This run uses the IHP SG13G2 PDK with a modified .lib file. The gates' delay, capacitance and power values were changed, so the results differ from those of the original IHP SG13G2. The other PDK files (.lef, .gds, wire RC) are unchanged.

$ cat config.mk
export PLATFORM = ihp-sg13g2
export DESIGN_NAME = ctrl_fsm_flat
export DESIGN_NICKNAME = d
export VERILOG_FILES = /design/src/rtl/ctrl_pkg.sv /design/src/rtl/ctrl_fsm_if.sv /design/src/rtl/ctrl_br_eval.sv /design/src/rtl/ctrl_fsm.sv /design/src/flat_wrapper.sv
export SDC_FILE = /design/constraint.sdc
export NUM_CORES = 1
export LEC_CHECK = 0
export ABC_AREA = 1
export BUFFER_PORTS_ARGS = -buffer_cell sg13g2_buf_4
export CORE_AREA = 18 18 81 84
export DETAILED_ROUTE_END_ITERATION = 8
export DIE_AREA = 0 0 99 102
export LIB_FILES = /design/modified/sg13g2_stdcell_typ_1p20V_25C.lib
export PLACE_DENSITY = 0.43
export SLEW_MARGIN = 20
export SYNTH_ARGS = -nofsm -noshare
export SYNTH_HDL_FRONTEND = slang
export SYNTH_SLANG_ARGS = --single-unit
$ cat constraint.sdc
create_clock -name clk -period 0.97 [get_ports clk]
set_clock_uncertainty 0.05 [all_clocks]
set_input_delay 0.194 -clock clk [delete_from_list [all_inputs] [get_ports clk]]
set_output_delay 0.194 -clock clk [all_outputs]
set_load 0.005 [all_outputs]
$ cat src/rtl/ctrl_pkg.sv
// Shared encodings for the SISC control unit: FSM states, opcodes and alu_op codes.
package ctrl_pkg;

  typedef enum logic [2:0] {
    S_START     = 3'd0,
    S_FETCH     = 3'd1,
    S_DECODE    = 3'd2,
    S_EXECUTE   = 3'd3,
    S_MEM       = 3'd4,
    S_WRITEBACK = 3'd5,
    S_SWP2      = 3'd6,
    S_HALT      = 3'd7
  } state_e;

  localparam logic [3:0] OPC_NOOP = 4'd0;
  localparam logic [3:0] OPC_LOD  = 4'd1;
  localparam logic [3:0] OPC_STR  = 4'd2;
  localparam logic [3:0] OPC_SWP  = 4'd3;
  localparam logic [3:0] OPC_BRA  = 4'd4;
  localparam logic [3:0] OPC_BRR  = 4'd5;
  localparam logic [3:0] OPC_BNE  = 4'd6;
  localparam logic [3:0] OPC_BNR  = 4'd7;
  localparam logic [3:0] OPC_ALU  = 4'd8;
  localparam logic [3:0] OPC_HLT  = 4'd15;

  localparam logic [1:0] ALUOP_REG     = 2'b00;
  localparam logic [1:0] ALUOP_IMM     = 2'b01;
  localparam logic [1:0] ALUOP_IDLE    = 2'b10;
  localparam logic [1:0] ALUOP_IMM_MEM = 2'b11;

endpackage

$ cat src/rtl/ctrl_fsm_if.sv
// IR/status inputs and datapath strobes of the control unit; master = controller side.
interface ctrl_fsm_if #(
  parameter int OP_W = 4,
  parameter int CC_W = 4
);
  logic [OP_W-1:0] opcode;
  logic [CC_W-1:0] mm;
  logic [CC_W-1:0] stat;
  logic            mem_ready;

  logic            rf_we, wb_sel, rb_sel, br_sel;
  logic            pc_rst, pc_write, pc_sel, ir_load;
  logic [1:0]      alu_op;
  logic            dm_we, mm_sel, stat_en, halted;
  logic [2:0]      state;

  modport master (
    input  opcode, mm, stat, mem_ready,
    output rf_we, wb_sel, rb_sel, br_sel, pc_rst, pc_write, pc_sel, ir_load,
           alu_op, dm_we, mm_sel, stat_en, halted, state
  );

  modport slave (
    output opcode, mm, stat, mem_ready,
    input  rf_we, wb_sel, rb_sel, br_sel, pc_rst, pc_write, pc_sel, ir_load,
           alu_op, dm_we, mm_sel, stat_en, halted, state
  );
endinterface

$ cat src/rtl/ctrl_br_eval.sv
// Branch condition evaluation: hit when any mm bit matches a set status bit.
module ctrl_br_eval
  import ctrl_pkg::*;
#(
  parameter int OP_W = 4,
  parameter int CC_W = 4
) (
  input  logic [OP_W-1:0] opcode,
  input  logic [CC_W-1:0] mm,
  input  logic [CC_W-1:0] stat,
  output logic            taken,
  output logic            is_branch,
  output logic            rel
);
  logic hit, br_pos, br_neg;

  assign hit       = |(mm & stat);
  assign br_pos    = (opcode == OP_W'(OPC_BRA)) || (opcode == OP_W'(OPC_BRR));
  assign br_neg    = (opcode == OP_W'(OPC_BNE)) || (opcode == OP_W'(OPC_BNR));
  assign is_branch = br_pos || br_neg;
  assign rel       = (opcode == OP_W'(OPC_BRR)) || (opcode == OP_W'(OPC_BNR));
  // BNE/BNR branch on the absence of a condition match
  assign taken     = (br_pos && hit) || (br_neg && !hit);
endmodule

$ cat src/rtl/ctrl_fsm.sv
// SISC control unit: fetch/decode/execute/mem/writeback sequencer with memory stalls and HALT.
// CTRL_SWP_EN enables the two-cycle SWP writeback via SWP2; otherwise SWP runs as NOOP.
module ctrl_fsm
  import ctrl_pkg::*;
#(
  parameter int OP_W   = 4,
  parameter int CC_W   = 4,
  parameter int IMM_MM = 8
) (
  input  logic       clk,
  input  logic       rst,
  ctrl_fsm_if.master bus
);
  state_e state_q;

  logic is_alu, is_imm, is_lod, is_str, is_hlt, mem_op;
  logic taken, is_branch, rel;

  assign is_alu = (bus.opcode == OP_W'(OPC_ALU));
  assign is_imm = is_alu && (bus.mm == CC_W'(IMM_MM));
  assign is_lod = (bus.opcode == OP_W'(OPC_LOD));
  assign is_str = (bus.opcode == OP_W'(OPC_STR));
  assign is_hlt = (bus.opcode == OP_W'(OPC_HLT));
  assign mem_op = is_lod || is_str;

`ifdef CTRL_SWP_EN
  logic is_swp;
  assign is_swp = (bus.opcode == OP_W'(OPC_SWP));
`endif

  ctrl_br_eval #(.OP_W(OP_W), .CC_W(CC_W)) u_br_eval (
    .opcode    (bus.opcode),
    .mm        (bus.mm),
    .stat      (bus.stat),
    .taken     (taken),
    .is_branch (is_branch),
    .rel       (rel)
  );

  always_ff @(posedge clk) begin
    if (rst) begin
      state_q <= S_START;
    end else begin
      case (state_q)
        S_START:     state_q <= S_FETCH;
        S_FETCH:     if (bus.mem_ready) state_q <= S_DECODE;
        S_DECODE:    state_q <= is_hlt ? S_HALT : S_EXECUTE;
        S_EXECUTE:   state_q <= S_MEM;
        S_MEM:       if (!mem_op || bus.mem_ready) state_q <= S_WRITEBACK;
`ifdef CTRL_SWP_EN
        S_WRITEBACK: state_q <= is_swp ? S_SWP2 : S_FETCH;
        S_SWP2:      state_q <= S_FETCH;
`else
        S_WRITEBACK: state_q <= S_FETCH;
`endif
        S_HALT:      state_q <= S_HALT;
        default:     state_q <= S_START;
      endcase
    end
  end

  logic       rf_we, wb_sel, rb_sel, br_sel, pc_rst, pc_write, pc_sel, ir_load;
  logic       dm_we, mm_sel, stat_en, halted;
  logic [1:0] alu_op;

  always_comb begin
    rf_we    = 1'b0;
    wb_sel   = 1'b0;
    rb_sel   = 1'b0;
    br_sel   = 1'b0;
    pc_rst   = 1'b0;
    pc_write = 1'b0;
    pc_sel   = 1'b0;
    ir_load  = 1'b0;
    dm_we    = 1'b0;
    mm_sel   = 1'b0;
    stat_en  = 1'b0;
    halted   = 1'b0;
    alu_op   = ALUOP_IDLE;
    case (state_q)
      S_START: pc_rst = 1'b1;
      S_FETCH: if (bus.mem_ready) begin
        ir_load  = 1'b1;
        pc_write = 1'b1;
      end
      // Not-taken branches need no PC write: FETCH already advanced it
      S_DECODE: if (is_branch && taken) begin
        pc_write = 1'b1;
        pc_sel   = 1'b1;
        br_sel   = rel;
      end
      S_EXECUTE: alu_op = is_imm ? ALUOP_IMM : ALUOP_REG;
      S_MEM: begin
        alu_op = is_imm ? ALUOP_IMM_MEM : ALUOP_IDLE;
        mm_sel = mem_op;
        dm_we  = is_str;
      end
      S_WRITEBACK: begin
        rf_we   = is_alu || is_lod;
        stat_en = is_alu;
        wb_sel  = is_lod;
`ifdef CTRL_SWP_EN
        if (is_swp) begin
          rf_we  = 1'b1;
          rb_sel = 1'b1;
        end
`endif
      end
`ifdef CTRL_SWP_EN
      S_SWP2: rf_we = 1'b1;
`endif
      S_HALT: halted = 1'b1;
      default: ;
    endcase
  end

  assign bus.rf_we    = rf_we;
  assign bus.wb_sel   = wb_sel;
  assign bus.rb_sel   = rb_sel;
  assign bus.br_sel   = br_sel;
  assign bus.pc_rst   = pc_rst;
  assign bus.pc_write = pc_write;
  assign bus.pc_sel   = pc_sel;
  assign bus.ir_load  = ir_load;
  assign bus.alu_op   = alu_op;
  assign bus.dm_we    = dm_we;
  assign bus.mm_sel   = mm_sel;
  assign bus.stat_en  = stat_en;
  assign bus.halted   = halted;
  assign bus.state    = state_q;
endmodule
$ cat src/flat_wrapper.sv
// flat-port wrapper written by rule: the top's interface ports become plain ports
module ctrl_fsm_flat import ctrl_pkg::*;
#(
  parameter int OP_W   = 4,
  parameter int CC_W   = 4,
  parameter int IMM_MM = 8
)
  (clk, rst, bus_opcode, bus_mm, bus_stat, bus_mem_ready, bus_rf_we, bus_wb_sel, bus_rb_sel, bus_br_sel, bus_pc_rst, bus_pc_write, bus_pc_sel, bus_ir_load, bus_alu_op, bus_dm_we, bus_mm_sel, bus_stat_en, bus_halted, bus_state);
  ctrl_fsm_if #(.OP_W(OP_W), .CC_W(CC_W)) bus_i ();
  input  logic clk;
  input  logic rst;
  input wire logic [$bits(bus_i.opcode)-1:0] bus_opcode;
  input wire logic [$bits(bus_i.mm)-1:0] bus_mm;
  input wire logic [$bits(bus_i.stat)-1:0] bus_stat;
  input wire logic [$bits(bus_i.mem_ready)-1:0] bus_mem_ready;
  output wire logic [$bits(bus_i.rf_we)-1:0] bus_rf_we;
  output wire logic [$bits(bus_i.wb_sel)-1:0] bus_wb_sel;
  output wire logic [$bits(bus_i.rb_sel)-1:0] bus_rb_sel;
  output wire logic [$bits(bus_i.br_sel)-1:0] bus_br_sel;
  output wire logic [$bits(bus_i.pc_rst)-1:0] bus_pc_rst;
  output wire logic [$bits(bus_i.pc_write)-1:0] bus_pc_write;
  output wire logic [$bits(bus_i.pc_sel)-1:0] bus_pc_sel;
  output wire logic [$bits(bus_i.ir_load)-1:0] bus_ir_load;
  output wire logic [$bits(bus_i.alu_op)-1:0] bus_alu_op;
  output wire logic [$bits(bus_i.dm_we)-1:0] bus_dm_we;
  output wire logic [$bits(bus_i.mm_sel)-1:0] bus_mm_sel;
  output wire logic [$bits(bus_i.stat_en)-1:0] bus_stat_en;
  output wire logic [$bits(bus_i.halted)-1:0] bus_halted;
  output wire logic [$bits(bus_i.state)-1:0] bus_state;
  assign bus_i.opcode = bus_opcode;
  assign bus_i.mm = bus_mm;
  assign bus_i.stat = bus_stat;
  assign bus_i.mem_ready = bus_mem_ready;
  assign bus_rf_we = bus_i.rf_we;
  assign bus_wb_sel = bus_i.wb_sel;
  assign bus_rb_sel = bus_i.rb_sel;
  assign bus_br_sel = bus_i.br_sel;
  assign bus_pc_rst = bus_i.pc_rst;
  assign bus_pc_write = bus_i.pc_write;
  assign bus_pc_sel = bus_i.pc_sel;
  assign bus_ir_load = bus_i.ir_load;
  assign bus_alu_op = bus_i.alu_op;
  assign bus_dm_we = bus_i.dm_we;
  assign bus_mm_sel = bus_i.mm_sel;
  assign bus_stat_en = bus_i.stat_en;
  assign bus_halted = bus_i.halted;
  assign bus_state = bus_i.state;
  ctrl_fsm #(.OP_W(OP_W), .CC_W(CC_W), .IMM_MM(IMM_MM)) u_core (.clk(clk), .rst(rst), .bus(bus_i));
endmodule
$ cat ihp-sg13g2_excerpts/config.mk
# Some lines of ihp-sg13g2/config.mk
# A value set with ?= is a default, which the design's own settings replace.
export DONT_USE_CELLS += \
sg13g2_lgcp_1 \
sg13g2_sighold \
sg13g2_slgcp_1 \
sg13g2_dfrbp_2
export IO_PLACER_V ?= Metal2
export IO_PLACER_H ?= Metal3
export MIN_ROUTING_LAYER    ?= Metal2
export MAX_ROUTING_LAYER    ?= Metal5
$ cat ihp-sg13g2_excerpts/tech.lef
# Some lines of ihp-sg13g2/lef/sg13g2_tech.lef
LAYER Metal2
  TYPE ROUTING ;
  DIRECTION VERTICAL ;
  PITCH 0.48 ;
  WIDTH 0.20 ;
END Metal2
LAYER Metal3
  TYPE ROUTING ;
  DIRECTION HORIZONTAL ;
  PITCH 0.42 ;
  WIDTH 0.20 ;
END Metal3
LAYER Metal4
  TYPE ROUTING ;
  DIRECTION VERTICAL ;
  PITCH 0.48 ;
  WIDTH 0.20 ;
END Metal4
LAYER Metal5
  TYPE ROUTING ;
  DIRECTION HORIZONTAL ;
  PITCH 0.42 ;
  WIDTH 0.20 ;
END Metal5
# Some lines of ihp-sg13g2/lef/sg13g2_stdcell.lef
SITE CoreSite
  CLASS CORE ;
  SIZE 0.48 BY 3.78 ;
END CoreSite
$ cat ihp-sg13g2_excerpts/setRC.tcl
# Some lines of ihp-sg13g2/setRC.tcl
# kohm/um and pF/um, for estimates until the routed wires are extracted.
set_layer_rc -layer Metal2 -resistance 2.53519E-03 -capacitance 1.69121E-04
set_layer_rc -layer Metal3 -resistance 1.54329E-03 -capacitance 1.82832E-04
set_layer_rc -layer Metal4 -resistance 6.31424E-04 -capacitance 1.66454E-04
set_layer_rc -layer Metal5 -resistance 6.84051E-04 -capacitance 8.57431E-05
set_wire_rc -signal -resistance 2.07259E-03 -capacitance 1.73072E-04
set_wire_rc -clock -resistance 2.48603E-03 -capacitance 1.44812E-04
$ cat ihp-sg13g2_excerpts/modified/cells.lib
/* modified .lib: these are not the original PDK's values */
/* Excerpt of the modified library that the flow read. Cells: for some kinds of gate, the type with
   the most instances after synthesis of the first run. It also covers part of the worst setup path
   after layout of the first run. Delay tables are given for some arcs of that path, cut to the rows
   and columns near its slews and loads. The other tables are samples, cut to their first index
   points. Everything else is left out. */
/* /design/modified/sg13g2_stdcell_typ_1p20V_25C.lib (modified) */
library (sg13g2_stdcell_typ_1p20V_25C) {
  delay_model : table_lookup;
  capacitive_load_unit (1,pf);
  leakage_power_unit : "1pW";
  time_unit : "1ns";
  voltage_unit : "1V";
  nom_voltage : 1.2;
  power_lut_template (POWER_7x7ds1) {
    variable_1 : input_transition_time;
    variable_2 : total_output_net_capacitance;
  }
  lu_table_template (TIMING_DELAY_7x7ds1) {
    variable_1 : input_net_transition;
    variable_2 : total_output_net_capacitance;
  }
  power_lut_template (passive_POWER_7x1ds1) {
    variable_1 : input_transition_time;
  }
  cell (sg13g2_a21oi_1) {
    area : 9.072;
    cell_leakage_power : 187.742;
    pin (Y) {
      direction : "output";
      function : "!((A1*A2)+B1)";
      timing () {
        related_pin : "A1";
        timing_sense : negative_unate;
        timing_type : combinational;
        cell_rise (TIMING_DELAY_7x7ds1) {
          index_1 ("0.0186, 0.0966, 0.174");
          index_2 ("0.001, 0.0234");
          values ( \
            "0.0417501, 0.159046", \
            "0.0646565, 0.187934", \
            "0.0771956, 0.212222" \
          );
        }
      }
    }
    pin (A1) {
      direction : "input";
      capacitance : 0.00334545;
      rise_capacitance : 0.00331437;
      fall_capacitance : 0.00337653;
    }
    pin (A2) {
      direction : "input";
      capacitance : 0.00338493;
      rise_capacitance : 0.00343636;
      fall_capacitance : 0.00333351;
    }
    pin (B1) {
      direction : "input";
      capacitance : 0.0031949;
      rise_capacitance : 0.00327317;
      fall_capacitance : 0.00311665;
    }
  }
  cell (sg13g2_and2_1) {
    area : 9.072;
    cell_leakage_power : 187.15;
    pin (X) {
      direction : "output";
      function : "(A*B)";
      timing () {
        related_pin : "A";
        timing_sense : positive_unate;
        timing_type : combinational;
        cell_rise (TIMING_DELAY_7x7ds1) {
          index_1 ("0.0186, 0.0966");
          index_2 ("0.001, 0.0234, 0.039");
          values ( \
            "0.0649715, 0.13238, 0.175209", \
            "0.0965175, 0.16488, 0.207635" \
          );
        }
      }
    }
    pin (A) {
      direction : "input";
      capacitance : 0.00322905;
      rise_capacitance : 0.00323135;
      fall_capacitance : 0.00322674;
    }
    pin (B) {
      direction : "input";
      capacitance : 0.00322087;
      rise_capacitance : 0.00328866;
      fall_capacitance : 0.00315308;
    }
  }
  cell (sg13g2_buf_1) {
    area : 7.2576;
    cell_leakage_power : 182.023;
    pin (X) {
      direction : "output";
      function : "A";
    }
    pin (A) {
      direction : "input";
      capacitance : 0.00208232;
      rise_capacitance : 0.00210931;
      fall_capacitance : 0.00205533;
    }
  }
  cell (sg13g2_buf_8) {
    area : 23.5872;
    pin (X) {
      direction : "output";
      function : "A";
      timing () {
        related_pin : "A";
        timing_sense : positive_unate;
        timing_type : combinational;
        cell_rise (TIMING_DELAY_7x7ds1) {
          index_1 ("0.0186, 0.0966, 0.174");
          index_2 ("0.001, 0.1872");
          values ( \
            "0.0625748, 0.144156", \
            "0.10492, 0.187818", \
            "0.132469, 0.217567" \
          );
        }
      }
    }
    pin (A) {
      direction : "input";
      capacitance : 0.00788052;
      rise_capacitance : 0.00801214;
      fall_capacitance : 0.0077489;
    }
  }
  cell (sg13g2_dfrbpq_1) {
    area : 48.9888;
    cell_leakage_power : 484.99;
    pin (Q) {
      direction : "output";
      function : "IQ";
    }
    pin (CLK) {
      direction : "input";
      capacitance : 0.00315744;
      rise_capacitance : 0.00338506;
      fall_capacitance : 0.00289187;
      internal_power () {
        rise_power (passive_POWER_7x1ds1) {
          index_1 ("0.0186, 0.0966, 0.174");
          values ( \
            "0.0181168, 0.0174832, 0.0175265" \
          );
        }
      }
    }
    pin (D) {
      direction : "input";
      capacitance : 0.00161837;
      rise_capacitance : 0.00160686;
      fall_capacitance : 0.00162988;
    }
    pin (RESET_B) {
      direction : "input";
      capacitance : 0.00579879;
      rise_capacitance : 0.00581011;
      fall_capacitance : 0.00578935;
    }
    ff (IQ,IQN) {
      clear : "RESET_B'";
      clocked_on : "CLK";
      next_state : "D";
    }
  }
  cell (sg13g2_dfrbpq_2) {
    area : 50.8032;
    pin (Q) {
      direction : "output";
      function : "IQ";
      timing () {
        related_pin : "CLK";
        timing_sense : non_unate;
        timing_type : rising_edge;
        cell_rise (TIMING_DELAY_7x7ds1) {
          index_1 ("0.0186, 0.0966");
          index_2 ("0.001, 0.0468");
          values ( \
            "0.128959, 0.184219", \
            "0.157872, 0.213124" \
          );
        }
      }
    }
    pin (CLK) {
      direction : "input";
      capacitance : 0.00316813;
      rise_capacitance : 0.00339614;
      fall_capacitance : 0.00290211;
    }
    pin (D) {
      direction : "input";
      capacitance : 0.00162254;
      rise_capacitance : 0.0016112;
      fall_capacitance : 0.00163389;
    }
    pin (RESET_B) {
      direction : "input";
      capacitance : 0.00584902;
      rise_capacitance : 0.00586083;
      fall_capacitance : 0.00583918;
    }
    ff (IQ,IQN) {
      clear : "RESET_B'";
      clocked_on : "CLK";
      next_state : "D";
    }
  }
  cell (sg13g2_inv_1) {
    area : 5.4432;
    cell_leakage_power : 65.5233;
    pin (Y) {
      direction : "output";
      function : "!(A)";
      internal_power () {
        related_pin : "A";
        rise_power (POWER_7x7ds1) {
          index_1 ("0.0186, 0.0966");
          index_2 ("0.001, 0.0234");
          values ( \
            "0.00236866, 0.00304595", \
            "0.00236796, 0.00266893" \
          );
        }
      }
    }
    pin (A) {
      direction : "input";
      capacitance : 0.00338359;
      rise_capacitance : 0.00344466;
      fall_capacitance : 0.00332254;
    }
  }
  cell (sg13g2_inv_2) {
    area : 7.2576;
    pin (Y) {
      direction : "output";
      function : "!(A)";
      timing () {
        related_pin : "A";
        timing_sense : negative_unate;
        timing_type : combinational;
        cell_rise (TIMING_DELAY_7x7ds1) {
          index_1 ("0.0186, 0.0966, 0.174");
          index_2 ("0.001, 0.0468");
          values ( \
            "0.017703, 0.0834591", \
            "0.0333269, 0.125449", \
            "0.0409132, 0.158504" \
          );
        }
      }
    }
    pin (A) {
      direction : "input";
      capacitance : 0.00669636;
      rise_capacitance : 0.00681615;
      fall_capacitance : 0.00657655;
    }
  }
  cell (sg13g2_nand2_1) {
    area : 7.2576;
    cell_leakage_power : 130.805;
    pin (Y) {
      direction : "output";
      function : "!(A*B)";
    }
    pin (A) {
      direction : "input";
      capacitance : 0.00314566;
      rise_capacitance : 0.00319113;
      fall_capacitance : 0.0031002;
    }
    pin (B) {
      direction : "input";
      capacitance : 0.00324615;
      rise_capacitance : 0.00337467;
      fall_capacitance : 0.00311762;
    }
  }
  cell (sg13g2_nand3_1) {
    area : 9.072;
    pin (Y) {
      direction : "output";
      function : "!(A*B*C)";
      timing () {
        related_pin : "B";
        timing_sense : negative_unate;
        timing_type : combinational;
        cell_fall (TIMING_DELAY_7x7ds1) {
          index_1 ("0.0186, 0.0966");
          index_2 ("0.001, 0.0234");
          values ( \
            "0.0661104, 0.233917", \
            "0.0983331, 0.276601" \
          );
        }
      }
    }
    pin (A) {
      direction : "input";
      capacitance : 0.00313895;
      rise_capacitance : 0.00317816;
      fall_capacitance : 0.00309974;
    }
    pin (B) {
      direction : "input";
      capacitance : 0.00328034;
      rise_capacitance : 0.00339525;
      fall_capacitance : 0.00316544;
    }
    pin (C) {
      direction : "input";
      capacitance : 0.0032473;
      rise_capacitance : 0.00337927;
      fall_capacitance : 0.00311532;
    }
  }
  cell (sg13g2_nor2_1) {
    area : 7.2576;
    cell_leakage_power : 66.3388;
    pin (Y) {
      direction : "output";
      function : "!(A+B)";
      internal_power () {
        related_pin : "B";
        rise_power (POWER_7x7ds1) {
          index_1 ("0.0186, 0.0966");
          index_2 ("0.001, 0.0234");
          values ( \
            "0.0035426, 0.00420521", \
            "0.0034103, 0.0038035" \
          );
        }
      }
    }
    pin (A) {
      direction : "input";
      capacitance : 0.00261498;
      rise_capacitance : 0.00259047;
      fall_capacitance : 0.00263949;
    }
    pin (B) {
      direction : "input";
      capacitance : 0.00251039;
      rise_capacitance : 0.00257378;
      fall_capacitance : 0.00244699;
    }
  }
  cell (sg13g2_nor2_2) {
    area : 10.8864;
    pin (Y) {
      direction : "output";
      function : "!(A+B)";
      timing () {
        related_pin : "A";
        timing_sense : negative_unate;
        timing_type : combinational;
        cell_fall (TIMING_DELAY_7x7ds1) {
          index_1 ("0.0966, 0.174");
          index_2 ("0.001, 0.0234");
          values ( \
            "0.0381341, 0.0717335", \
            "0.0492093, 0.0934346" \
          );
        }
      }
    }
    pin (A) {
      direction : "input";
      capacitance : 0.00499086;
      rise_capacitance : 0.00495154;
      fall_capacitance : 0.00503017;
    }
    pin (B) {
      direction : "input";
      capacitance : 0.00481972;
      rise_capacitance : 0.00494596;
      fall_capacitance : 0.00469346;
    }
  }
  cell (sg13g2_nor3_2) {
    area : 16.3296;
    pin (Y) {
      direction : "output";
      function : "!(A+B+C)";
      timing () {
        related_pin : "C";
        timing_sense : negative_unate;
        timing_type : combinational;
        cell_rise (TIMING_DELAY_7x7ds1) {
          index_1 ("0.0186, 0.0966, 0.174, 0.3294");
          index_2 ("0.001, 0.0468");
          values ( \
            "0.0361124, 0.19775", \
            "0.0542314, 0.220614", \
            "0.0653571, 0.244489", \
            "0.0806426, 0.29079" \
          );
        }
      }
    }
    pin (A) {
      direction : "input";
      capacitance : 0.00495333;
      rise_capacitance : 0.00489676;
      fall_capacitance : 0.0050099;
    }
    pin (B) {
      direction : "input";
      capacitance : 0.00494655;
      rise_capacitance : 0.00494513;
      fall_capacitance : 0.00494796;
    }
    pin (C) {
      direction : "input";
      capacitance : 0.00479179;
      rise_capacitance : 0.00493911;
      fall_capacitance : 0.00464446;
    }
  }
  cell (sg13g2_tiehi) {
    area : 7.2576;
    cell_leakage_power : 55.7435;
    pin (L_HI) {
      direction : "output";
      function : "1";
    }
  }
}
Results with the modified .lib:
# Cells and area after synthesis of the first run, for the excerpt's cell types
# synth_cell_usage
cell_type	count	area_um2
nor2_1	13	94.3
inv_1	7	38.1
inv_2	5	36.3
a21oi_1	4	36.3
dfrbpq_1	3	147.0
nor3_2	3	49.0
nand2_1	3	21.8
nand3_1	2	18.1
nor2_2	1	10.9
and2_1	1	9.1
buf_1	1	7.3
tiehi	1	7.3
types not in the excerpt (8)	23	223.1
all cells	67	698.5

# Worst setup path after layout of the first run, arc by arc
# Extracted parasitics: loads include the wires, and delays are computed at the effective capacitance, not at the whole load.
# layout_launch
kind	reg2out
launch_clock_arrival_ns	0.1534
# layout_arcs
cell_type	arc	edge_in_out	input_wire_delay_ns	input_slew_ns	output_load_pF	arc_delay_ns	t_out_ns
dfrbpq_2	CLK -> Q	rise -> rise	0.0000	0.0329	0.0165	0.1529	0.3063
inv_4	A -> Y	rise -> fall	0.0001	0.0357	0.0119	0.0268	0.3332
nor3_2	C -> Y	fall -> rise	0.0001	0.0176	0.0105	0.0693	0.4026
nand3_1	B -> Y	rise -> fall	0.0002	0.0774	0.0110	0.1692	0.5719
nor3_2	C -> Y	fall -> rise	0.0001	0.1459	0.0174	0.1238	0.6958
nor2_2	A -> Y	rise -> fall	0.0002	0.1189	0.0070	0.0510	0.7470
inv_2	A -> Y	fall -> rise	0.0000	0.0312	0.0085	0.0317	0.7787
buf_8	A -> X	rise -> rise	0.0000	0.0259	0.0080	0.0696	0.8484
# layout_capture
t_arrival_ns	0.8484
required_time_ns	0.7260
slack_ns	-0.1224

Results with the modified .lib:
==> results of run 1 <==
## placed cells by master, fill, tap and decap left out, drive strengths merged
master / count
buf: 48
nor2: 14
inv: 14
nor3: 13
nor2b: 6
a21oi: 4
dfrbpq: 3
tiehi: 3
nand2: 3
nand3: 2
a22oi: 2
nor4: 2
nand3b: 1
and2: 1
tielo: 1
## logic make-up (layout without fill, tap and decap cells)
logic type	count (synthesis)	count (layout)
AO/OA/AOI/OAI	6	6
buffers and inverters	14	62
flip-flops	3	3
other	2	4
AND/OR/NAND/NOR	42	42
## through the flow
step	instance area, um2	cells
3_3_place_gp	1220	109
2_1_floorplan	713	69
4_1_cts	1340	116
3_5_place_dp	1220	109
5_1_grt	1370	117
6_report	1370	117
## where the power goes
group / total, W / switching (W) / internal [W]
clock network: 0.000116 / 0.0000398 / 0.0000764
registers: 0.000319 / 0.00000999 / 0.000309
logic: 0.000249 / 0.0000922 / 0.000157
total: 0.000685 / 0.000142 / 0.000542
## worst max-delay path, stage by stage (launching register included)
cell and delay (ns):
dfrbpq_2 0.15, inv_4 0.03, nor3_2 0.07, nand3_1 0.17, nor3_2 0.12, nor2_2 0.05
inv_2 0.03, buf_8 0.07
## how the worst max path moves through the flow
stage                        startpoint       endpoint  slack, ns  cells past startpoint
floorplan           u_core.bus.state[1]   bus_pc_write       0.14                      6
global placement              bus_mm[1]   bus_pc_write      -0.03                      8
detailed placement        bus_opcode[2]  bus_alu_op[0]      -0.04                      5
CTS                 u_core.bus.state[1]     bus_br_sel      -0.11                      5
global route        u_core.bus.state[1]   bus_pc_write      -0.22                      7
finish              u_core.bus.state[1]   bus_pc_write      -0.12                      7
## area by class of cell
type	instances	area share (%)
timing repair buffer	45	41.1
multi-input combinational	48	36.9
sequential	3	11.1
inverter	13	6.47
tie	4	2.11
clock buffer	3	1.98
clock inverter	1	0.396
## layer usage
metal	global-route usage (%)	vias to the layer above	routed length [um]	share of wire, %
Metal2	8.37	211	1190	50
Metal3	6.02	4	1160	49
Metal1	-	314	-	-
Metal4	0	0	12	0.51
Metal5	0	-	0	0
## what timing repair did
| item | in CTS | in global routing |
|---|---|---|
| setup buffers | 3 | 1 |
| cloned | 0 | 0 |
| resized for setup | 15 | 3 |
| pin swaps | 7 | 4 |
| endpoints found under the setup margin | 10 | 13 |
==> metrics.md, run 1 <==
| Metric | Value |
|---|---|
| Final WS setup | `-0.122 ns` |
| Layout area overhead | `96.6%` |
| Num rows | `17` |
| CTS buffer count | `3` |
| Reg-to-reg slack, setup | `about 0.11 ns` |
| Final cycle utilization of the critical path | `113%` |
| IO Pins | `32` |
| Peak VDD IR | `0.00481 V` |
| Die Height | `just over 100 um` |
| Initial Util | `around 17%` |
| Least-Margin Pin Slew | `0.181 ns` |
| DRT iter0 DRCs | `27` |
| Startpoint Class | `register` |
| FF-to-FF path depth | `8` |
| First-pass GRT wire length | `slightly below 4000 um` |
| Global route overflow | `0` |
| Initial antenna violation count | `0` |
| Post-route DRC | `0` |
| Buffers on Ports | `30` |
| Total Power | `a little under 0.0007 W` |
| CTS tree | `done` |
| Largest net degree at the start of global routing | `6` |
| Commonest cells in the netlist | `nor2_1, nor3_1, inv_1` |
| FF+latch count, synth | `3` |
| Worst setup EP type | `output port` |
| Mux contribution to synthesized area | `0%` |
| Routed len/inst | `between 20 and 25 um` |
| Setup Viol. Count Final | `6` |
| Via Count | `about 530` |
| Max-slew violation count | `0` |
| Final wirelength | `2360 um` |
| H-tree depth | `1` |
| Count of warnings emitted by yosys | `1` |
| Cells on Worst Hold Path | `2` |
| Hold slack | `~0.12 ns` |
| Share of the synthesized area in the top cell type | `around a fifth` |
| Gpl congestion | `~0.47` |
| Synth top area cells | `dfrbpq_1, nor2_1, nor3_1` |
| Storage element area | `roughly 150 um2` |
| Tapcell Cnt | `0` |
| Max FFs per register | `3` |
| Pre-CTS setup slack | `-0.0414 ns` |
| Antenna cell count | `0` |
| Final HPWL DP | `just over 2000 um` |
| Main combinational cell family by area after synthesis | `simple AND/OR/NAND/NOR gates` |
| Initial DRT Pass Iterations | `4` |
| Clock sinks | `3` |
| Reg-to-Reg Start | `u_core.bus.state[1]` |
| Die X | `just under 100 um` |
| PwrDens | `498 nW/um2` |
| Fin. Hold Viols | `0` |
| DRT antenna net count | `0` |
| CP required | `about 0.73 ns` |
| Filler cells | `285` |
| Crit path time final | `~1.1 ns` |
| Ys flop type | `dfrbpq_1` |
| Hold buffer count at cts | `0` |
| Cells after Synth | `67` |
| Core area | `4010 um2` |
| Hold Path End | `u_core.bus.state[0]` |
| Complex-gate fraction of the synthesized area | `8.30%` |
| Simple-gate area share of the yosys netlist | `between 50% and 60%` |
| Share of cells above drive strength 1 | `just over 50%` |
| RSZ-0062 raised after global routing | `true` |
| Clk slew on worst S/H paths | `roughly 0.03 ns` |
| Hold WC Path Type | `input port to register` |
| Clk root buf | `buf_2` |
| # nets final | `approximately 130` |
| Max-slew headroom | `a little over 90%` |
| Final Core Density | `about a third` |
| Failing checks | `setup timing` |
| XOR/XNOR Fraction of Synth Area | `0%` |
| Syn Std Cell Area | `about 700 um2` |
| Setup CP Type | `register to output port` |
| Max cap viols | `0` |
| Status | `complete, but fails checks` |
| Max-fanout violation count | `0` |
| Syn Area/Cell | `approximately 10 um2` |
| Vias in the first global route | `between 600 and 700` |
| CP Data Arrival Time | `approximately 0.85 ns` |
| Via density | `about 4.5` |
| Synth area leader | `dfrbpq_1` |
| GRT Util Overall | `3.55%` |
| Max Clk Rate | `a little over 0.9 GHz` |
| Static leakage | `176 nW` |
| Die area | `roughly 10,000 um2` |
| Clk Latency, worst-skew pair | `0.15 ns` |
| Crit-path max FO | `3` |
| Register area share after synthesis | `21.0%` |
| Clk buf depth | `2` |
| Setup TNS | `-0.368 ns` |
| Min-delay src | `rst` |
| Most frequent cell after synthesis | `nor2_1` |
| Yosys cell types | `20` |
| Worst R2R End | `u_core.bus.state[0]` |
| Area of the multi-input gates | `just over 500 um2` |
Power figures use the tool's default switching activity.
==> inputs of run 2 (changes only) <==
Settings changed: PLACE_DENSITY 0.43 to 0.42.
Results with the modified .lib:
==> run 2 against run 1 <==
The flow still finishes with violations (setup timing). Combinational power grew 4%. Die area is the same. Sequential power is essentially flat. Largest power group unchanged.
==> metrics.md, run 2 (synthesis results as in run 1) <==
| Metric | Value |
|---|---|
| Switching power | `0.000146 W (+2.6%)` |
| Final wirelength | `2400 um (+1.8%)` |
| Final HPWL DP | `2110 um (+3.1%)` |
| Static leakage | `171 nW (-2.5%)` |
| Die Height | `102 um (unchanged)` |
| Worst setup EP type | `output port` |
| Via density | `4.50 (-0.47%)` |
| Setup Viol. Count Final | `10 (+4)` |
| Max-fanout violation count | `0 (unchanged)` |
| Cell-internal power | `0.000552 W (+1.8%)` |
| CP required | `0.73 ns (about the same)` |
| Largest net degree at the start of global routing | `6 (unchanged)` |
| Clk slew on worst S/H paths | `0.03 ns (about the same)` |
| Dpl cells | `110 (+0.92%)` |
| H-tree depth | `1 (unchanged)` |
| Final cycle utilization of the critical path | `110% (-2.8 points)` |
| Max-slew headroom | `91.0% (-1.8 points)` |
| # nets final | `138 (+3.8%)` |
| PwrDens | `476 nW/um2 (-4.5%)` |
| Reg power frac | `45.7% (-0.9 points)` |
| Crit path time final | `1.07 ns (-0.0272 ns)` |
| Max cap viols | `0 (unchanged)` |
| Clk Latency, worst-skew pair | `0.15 ns (about the same)` |
| Sw Ratio | `20.9% (+0.12 points)` |
| Layout area overhead | `110%` |
| Setup CP Type | `register to output port` |
| Routed len/inst | `19.7 um (-2.4%)` |
| Status | `complete, but fails checks` |
| DRT iter0 DRCs | `5 (-81%)` |
| Slowest stage delay, CP | `0.15 ns (-0.02 ns)` |
| Global route overflow | `0 (unchanged)` |
| Share of cells above drive strength 1 | `49.2% (-2.1 points)` |
| Initial DRT Pass Iterations | `2 (-2)` |
| Max FFs per register | `3 (unchanged)` |
| Fin. Hold Viols | `0 (unchanged)` |
| Startpoint Class | `register` |
| CP Data Arrival Time | `0.82 ns (-0.03 ns)` |
| Max-slew violation count | `0 (unchanged)` |
| Least-Margin Pin Slew | `0.226 ns (+0.0451 ns)` |
| IO Pins | `32 (unchanged)` |
| Clock power frac | `17.1% (about the same)` |
| Core area | `4010 um2 (unchanged)` |
| First-pass GRT wire length | `3650 um (-6.3%)` |
| Hold WC Path Type | `input port to register` |
| Post-route DRC | `0 (unchanged)` |
| Gpl congestion | `0.496 (+4.7%)` |
| Die area | `10,100 um2 (unchanged)` |
| Most common cell after layout, fill and taps aside | `buf_4` |
| Via Count | `549 (+3.8%)` |
| CP max stage cell | `dfrbpq_2` |
| Hold slack | `0.118 ns (-0.00106 ns)` |
| Vias in the first global route | `568 (-8.7%)` |
| GRT Util Overall | `3.40% (-0.15 points)` |
| Initial Util | `17.4% (unchanged)` |
| CTS tree | `done` |
| Initial antenna violation count | `0 (unchanged)` |
| Tapcell Cnt | `0 (unchanged)` |
| DRT antenna net count | `0 (unchanged)` |
| Commonest cells after routing, fill and taps aside | `buf_4, buf_1, nor2_1` |
| Buffers on Ports | `30 (unchanged)` |
| Antenna cell count | `0 (unchanged)` |
| Non-filler cells in the finished layout | `122 (+4.3%)` |
| Final WS setup | `-0.0952 ns (+0.0272 ns)` |
| RSZ-0062 raised after global routing | `true` |
| Crit-path max FO | `2 (-1)` |
| Clk root buf | `buf_2` |
| Failing checks | `setup timing` |
| Clock sinks | `3 (unchanged)` |
| Pre-CTS setup slack | `-0.0389 ns (+0.00250 ns)` |
| Die X | `99 um (unchanged)` |
| Combinational power share | `37.3% (+0.9 points)` |
| Clk buf depth | `2 (unchanged)` |
| Critical-path cell list | `inv_4 -> nor3_2 -> nand3_1 -> nor4_1 -> buf_4` |
| Max Clk Rate | `0.939 GHz (+2.6%)` |
| Peak VDD IR | `0.00693 V (+44%)` |
| CTS buffer count | `3 (unchanged)` |
| Num rows | `17 (unchanged)` |
-- run 2: worst paths after layout --
check                 startpoint             endpoint  slack [ns]  cells after the start
max          u_core.bus.state[1]           bus_br_sel        -0.1                      5
min                          rst  u_core.bus.state[0]        0.12                      2
max reg2reg  u_core.bus.state[2]  u_core.bus.state[0]        0.09                      8
min reg2reg  u_core.bus.state[0]  u_core.bus.state[1]        0.34                      4
-- run 2: area by class of cell --
| cell class | count | area [um2] |
|---|---|---|
| fillers | 288 | 2540 |
| repair buffers | 50 | 659 |
| multi-input cells | 48 | 497 |
| flip-flops and latches | 3 | 152 |
| inverters | 13 | 96.2 |
| tie cells | 4 | 29.0 |
| clock buffers | 3 | 27.2 |
| clock inverters | 1 | 5.44 |
-- run 2: power by group through the flow --
stage / Combinational [W] / Sequential [W] / Clock, W
after floorplan: 0.0000929 / 0.000321 / 0
after global placement: 0.000223 / 0.000317 / 0
after detailed placement: 0.000223 / 0.000316 / 0
after CTS: 0.000239 / 0.000319 / 0.000120
after global routing: 0.000286 / 0.000320 / 0.000128
final: 0.000260 / 0.000319 / 0.000119
-- run 2: critical path, delay by kind of cell (launching register included) --
| family | cells | cell delay [ns] |
|---|---|---|
| and+or+nand+nor | 3 | 0.35 |
| buffers and inverters | 2 | 0.17 |
| DFF | 1 | 0.15 |
-- run 2: timing repair --
item / CTS / global route
setup endpoints to repair: 11 / 12
endpoints found under the hold margin: 0 / 0
resized for setup: 11 / 12
pin swaps: 9 / 5
hold buffers: 0 / 0
setup buffers: 1 / 8
-- run 2: through the flow --
stage	cell area, um2	util [%]	setup TNS [ns]	power [W]
6_report	1470	36.6	-0.396	0.000698
5_1_grt	1470	36.6	-1.27	0.000734
4_1_cts	1340	33.3	-0.420	0.000678
3_5_place_dp	1230	30.7	-0.108	0.000539
3_3_place_gp	1230	30.7	-0.0803	0.000540
2_1_floorplan	713	-	0	0.000414
-- run 2: layer usage --
layer / GRT usage (%) / wire length, um / part of all wire, %
Metal2: 7.95 / 1200 / 50
Metal3: 5.83 / 1200 / 50
Metal4: 0 / 0 / 0
Metal5: 0 / 0 / 0
==> inputs of run 3 (changes only) <==
Settings changed: ABC_AREA 1 to unset, PLACE_DENSITY 0.42 to 0.43.
Results with the modified .lib:
==> run 3 against run 2 <==
The flow still finishes with violations (setup timing). Cell count is 0.82% higher. Clock-buffer cell count stayed put. Register-to-register slack worse by 0.09 ns. Sequential cell count stayed put. Cell area is 7.7% higher. Utilization is 2.8 points higher. Die area stayed put. Clock power is 4% lower. Critical path type is now input port to output port. Largest cell class unchanged.
==> metrics.md, run 3 <==
| Metric | Value |
|---|---|
| Status | `complete, but fails checks` |
| Failing checks | `setup timing` |
| Final HPWL DP | `2110 um (-0.16%)` |
| Final cycle utilization of the critical path | `118% (+8.1 points)` |
| Num rows | `17 (unchanged)` |
| Core area | `4010 um2 (unchanged)` |
| Syn Area/Cell | `11.6 um2 (+11%)` |
| Clk slew on worst S/H paths | `0.03 ns (about the same)` |
| Routed len/inst | `21.7 um (+10%)` |
| Clk root buf | `buf_2` |
| Max FFs per register | `3 (unchanged)` |
| Via Count | `575 (+4.7%)` |
| CTS buffer count | `3 (unchanged)` |
| Final wirelength | `2670 um (+11%)` |
| CP Data Arrival Time | `0.90 ns (+0.08 ns)` |
| Setup CP Type | `input port to output port` |
| Peak VDD IR | `0.00143 V (-79%)` |
| Die X | `99 um (unchanged)` |
| H-tree depth | `1 (unchanged)` |
| Hold buffer count at cts | `0 (unchanged)` |
| Layout area overhead | `123%` |
| GRT Util Overall | `3.75% (+0.35 points)` |
| Clk Latency, worst-skew pair | `0.15 ns (about the same)` |
| Filler cells | `274 (-4.9%)` |
| Share of cells above drive strength 1 | `49.6% (+0.41 points)` |
| Clock power frac | `16.9% (-0.2 points)` |
| Via density | `4.67 (+3.9%)` |
| Fin. Hold Viols | `0 (unchanged)` |
| Max-slew headroom | `93.9% (+2.9 points)` |
| Vias in the first global route | `613 (+7.9%)` |
| Worst R2R End | `u_core.bus.state[2]` |
| Sw Ratio | `19.5% (-1.4 points)` |
| Die Height | `102 um (unchanged)` |
| XOR/XNOR Fraction of Synth Area | `4.10% (+4.1 points)` |
| Register area share after synthesis | `20.8% (-0.27 points)` |
| Max-slew violation count | `0 (unchanged)` |
| FF-to-FF path depth | `8 (unchanged)` |
| Crit-path max FO | `2 (unchanged)` |
| Storage element area | `152 um2 (unchanged)` |
| DRT iter0 DRCs | `44 (+39)` |
| Startpoint Class | `input port` |
| # nets final | `139 (+0.72%)` |
| Static leakage | `174 nW (+1.6%)` |
| Pre-CTS setup slack | `-0.213 ns (-0.174 ns)` |
| Ys flop type | `dfrbpq_1` |
| Initial antenna violation count | `0 (unchanged)` |
| Main combinational cell family by area after synthesis | `simple AND/OR/NAND/NOR gates` |
| Tapcell Cnt | `0 (unchanged)` |
| Count of warnings emitted by yosys | `1 (unchanged)` |
| Final instance area | `1580 um2 (+7.7%)` |
| Die area | `10,100 um2 (unchanged)` |
| Reg-to-reg slack, setup | `0 ns (-0.09 ns)` |
| Setup Viol. Count Final | `13 (+3)` |
| Crit path to | `bus_alu_op[0]` |
| Commonest cells in the netlist | `nor2_1, nand2_1, nand2b_1` |
| Area of the multi-input gates | `546 um2 (+9.9%)` |
| Gpl congestion | `0.553 (+11%)` |
| Max cap viols | `0 (unchanged)` |
| Global route overflow | `0 (unchanged)` |
| Initial Util | `17.6% (+0.23 points)` |
| Cells after Synth | `61 (-9.0%)` |
| Mux contribution to synthesized area | `0% (unchanged)` |
| Syn Std Cell Area | `708 um2 (+1.3%)` |
| Placed Instance Area | `1260 um2 (+2.4%)` |
| Synth top area cells | `dfrbpq_1, nor2_1, nand2b_1` |
| Synth area leader | `dfrbpq_1` |
| Post-route DRC | `0 (unchanged)` |
| Buffers on Ports | `30 (unchanged)` |
| Reg-to-Reg Start | `u_core.bus.state[1]` |
| Most common cell after layout, fill and taps aside | `buf_4` |
| Worst setup EP type | `output port` |
| Final Core Density | `39.4% (+2.8 points)` |
| Setup TNS | `-1.03 ns (-0.630 ns)` |
| Switching power | `0.000131 W (-9.9%)` |
| PwrDens | `427 nW/um2 (-10%)` |
| RSZ-0062 raised after global routing | `true` |
| Final WS setup | `-0.174 ns (-0.0788 ns)` |
| Max Clk Rate | `0.874 GHz (-6.9%)` |
| Largest net degree at the start of global routing | `9 (+3)` |
| Least-Margin Pin Slew | `0.152 ns (-0.0736 ns)` |
| Dpl cells | `110 (unchanged)` |
| Antenna cell count | `0 (unchanged)` |
| Hold WC Path Type | `input port to register` |
| Clock sinks | `3 (unchanged)` |
| Non-filler cells in the finished layout | `123 (+0.82%)` |
| IO Pins | `32 (unchanged)` |
| Most frequent cell after synthesis | `nor2_1` |
| Simple-gate area share of the yosys netlist | `48.7% (-6.6 points)` |
| DRT antenna net count | `0 (unchanged)` |
| Commonest cells after routing, fill and taps aside | `buf_4, buf_1, buf_8` |
| First-pass GRT wire length | `4170 um (+14%)` |
| Cell-internal power | `0.000543 W (-1.8%)` |
| Crit path time final | `1.14 ns (+0.0788 ns)` |
| CP startpoint | `bus_opcode[0]` |
| Share of the synthesized area in the top cell type | `20.8% (-0.27 points)` |
| Combinational power share | `38.0% (+0.7 points)` |
| Initial DRT Pass Iterations | `4 (+2)` |
| CTS tree | `done` |
| Complex-gate fraction of the synthesized area | `14.9% (+6.6 points)` |
| CP required | `0.73 ns (about the same)` |
| Max-fanout violation count | `0 (unchanged)` |
| Reg power frac | `45.1% (-0.6 points)` |
| Yosys cell types | `27 (+35%)` |
| FF+latch count, synth | `3 (unchanged)` |
| Clk buf depth | `2 (unchanged)` |
==> run 3: power groups by stage <==
stage               clock (W)  combinational [W]  sequential [W]
floorplan                   0          0.0000837        0.000301
global placement            0           0.000187        0.000301
detailed placement          0           0.000187        0.000301
global route         0.000127           0.000277        0.000305
finish               0.000114           0.000256        0.000304
CTS                  0.000115           0.000224        0.000302
==> run 3: cells by family (layout without fill, tap and decap cells) <==
| logic type | count (synthesis) | in the layout |
|---|---|---|
| DFF | 3 | 3 |
| AOI/OAI and AO/OA | 10 | 10 |
| xor gates and xnor gates | 2 | 2 |
| buffers and inverters | 7 | 67 |
| and+or+nand+nor | 37 | 37 |
| other | 2 | 4 |
==> run 3: worst min path at each step <==
stage / startpoint / to / cells past startpoint
detailed placement: rst / u_core.bus.state[1] / 2
finish: rst / u_core.bus.state[1] / 2
global placement: rst / u_core.bus.state[1] / 2
global route: rst / u_core.bus.state[1] / 2
floorplan: rst / u_core.bus.state[1] / 1
CTS: rst / u_core.bus.state[1] / 2
==> run 3: cell type report <==
class	count	share of cell area (%)
Clock buffer	3	1.72
Multi-Input combinational cell	49	34.6
Tie cell	4	1.84
Timing Repair Buffer	59	50.2
Sequential cell	3	9.66
Clock inverter	1	0.345
Inverter	4	1.61
==> run 3: layer usage <==
layer / global-route usage (%) / vias up / wire [um]
Metal2: 8.70 / 246 / 1390
Metal4: 0 / 0 / 0
Metal5: 0 / - / 0
Metal3: 6.50 / 0 / 1280
Metal1: - / 329 / -
==> run 3: what timing repair did <==
action | CTS | global route
gates resized for setup | 20 | 16
setup buffers | 7 | 6
endpoints found under the setup margin | 13 | 13
pin swaps | 9 | 10
==> run 3: worst max-delay path, stage by stage <==
cell      delay [ns]
buf_16          0.06
nand2b_1        0.11
or3_1           0.17
or4_1           0.20
a21oi_2         0.06
buf_4           0.10
==> run 3: through the flow <==
stage | power (W) | hold slack [ns]
CTS | 0.000642 | 0.125
detailed placement | 0.000488 | 0.281
global placement | 0.000488 | 0.281
global route | 0.000708 | 0.122
floorplan | 0.000385 | 0.187
finish | 0.000674 | 0.129
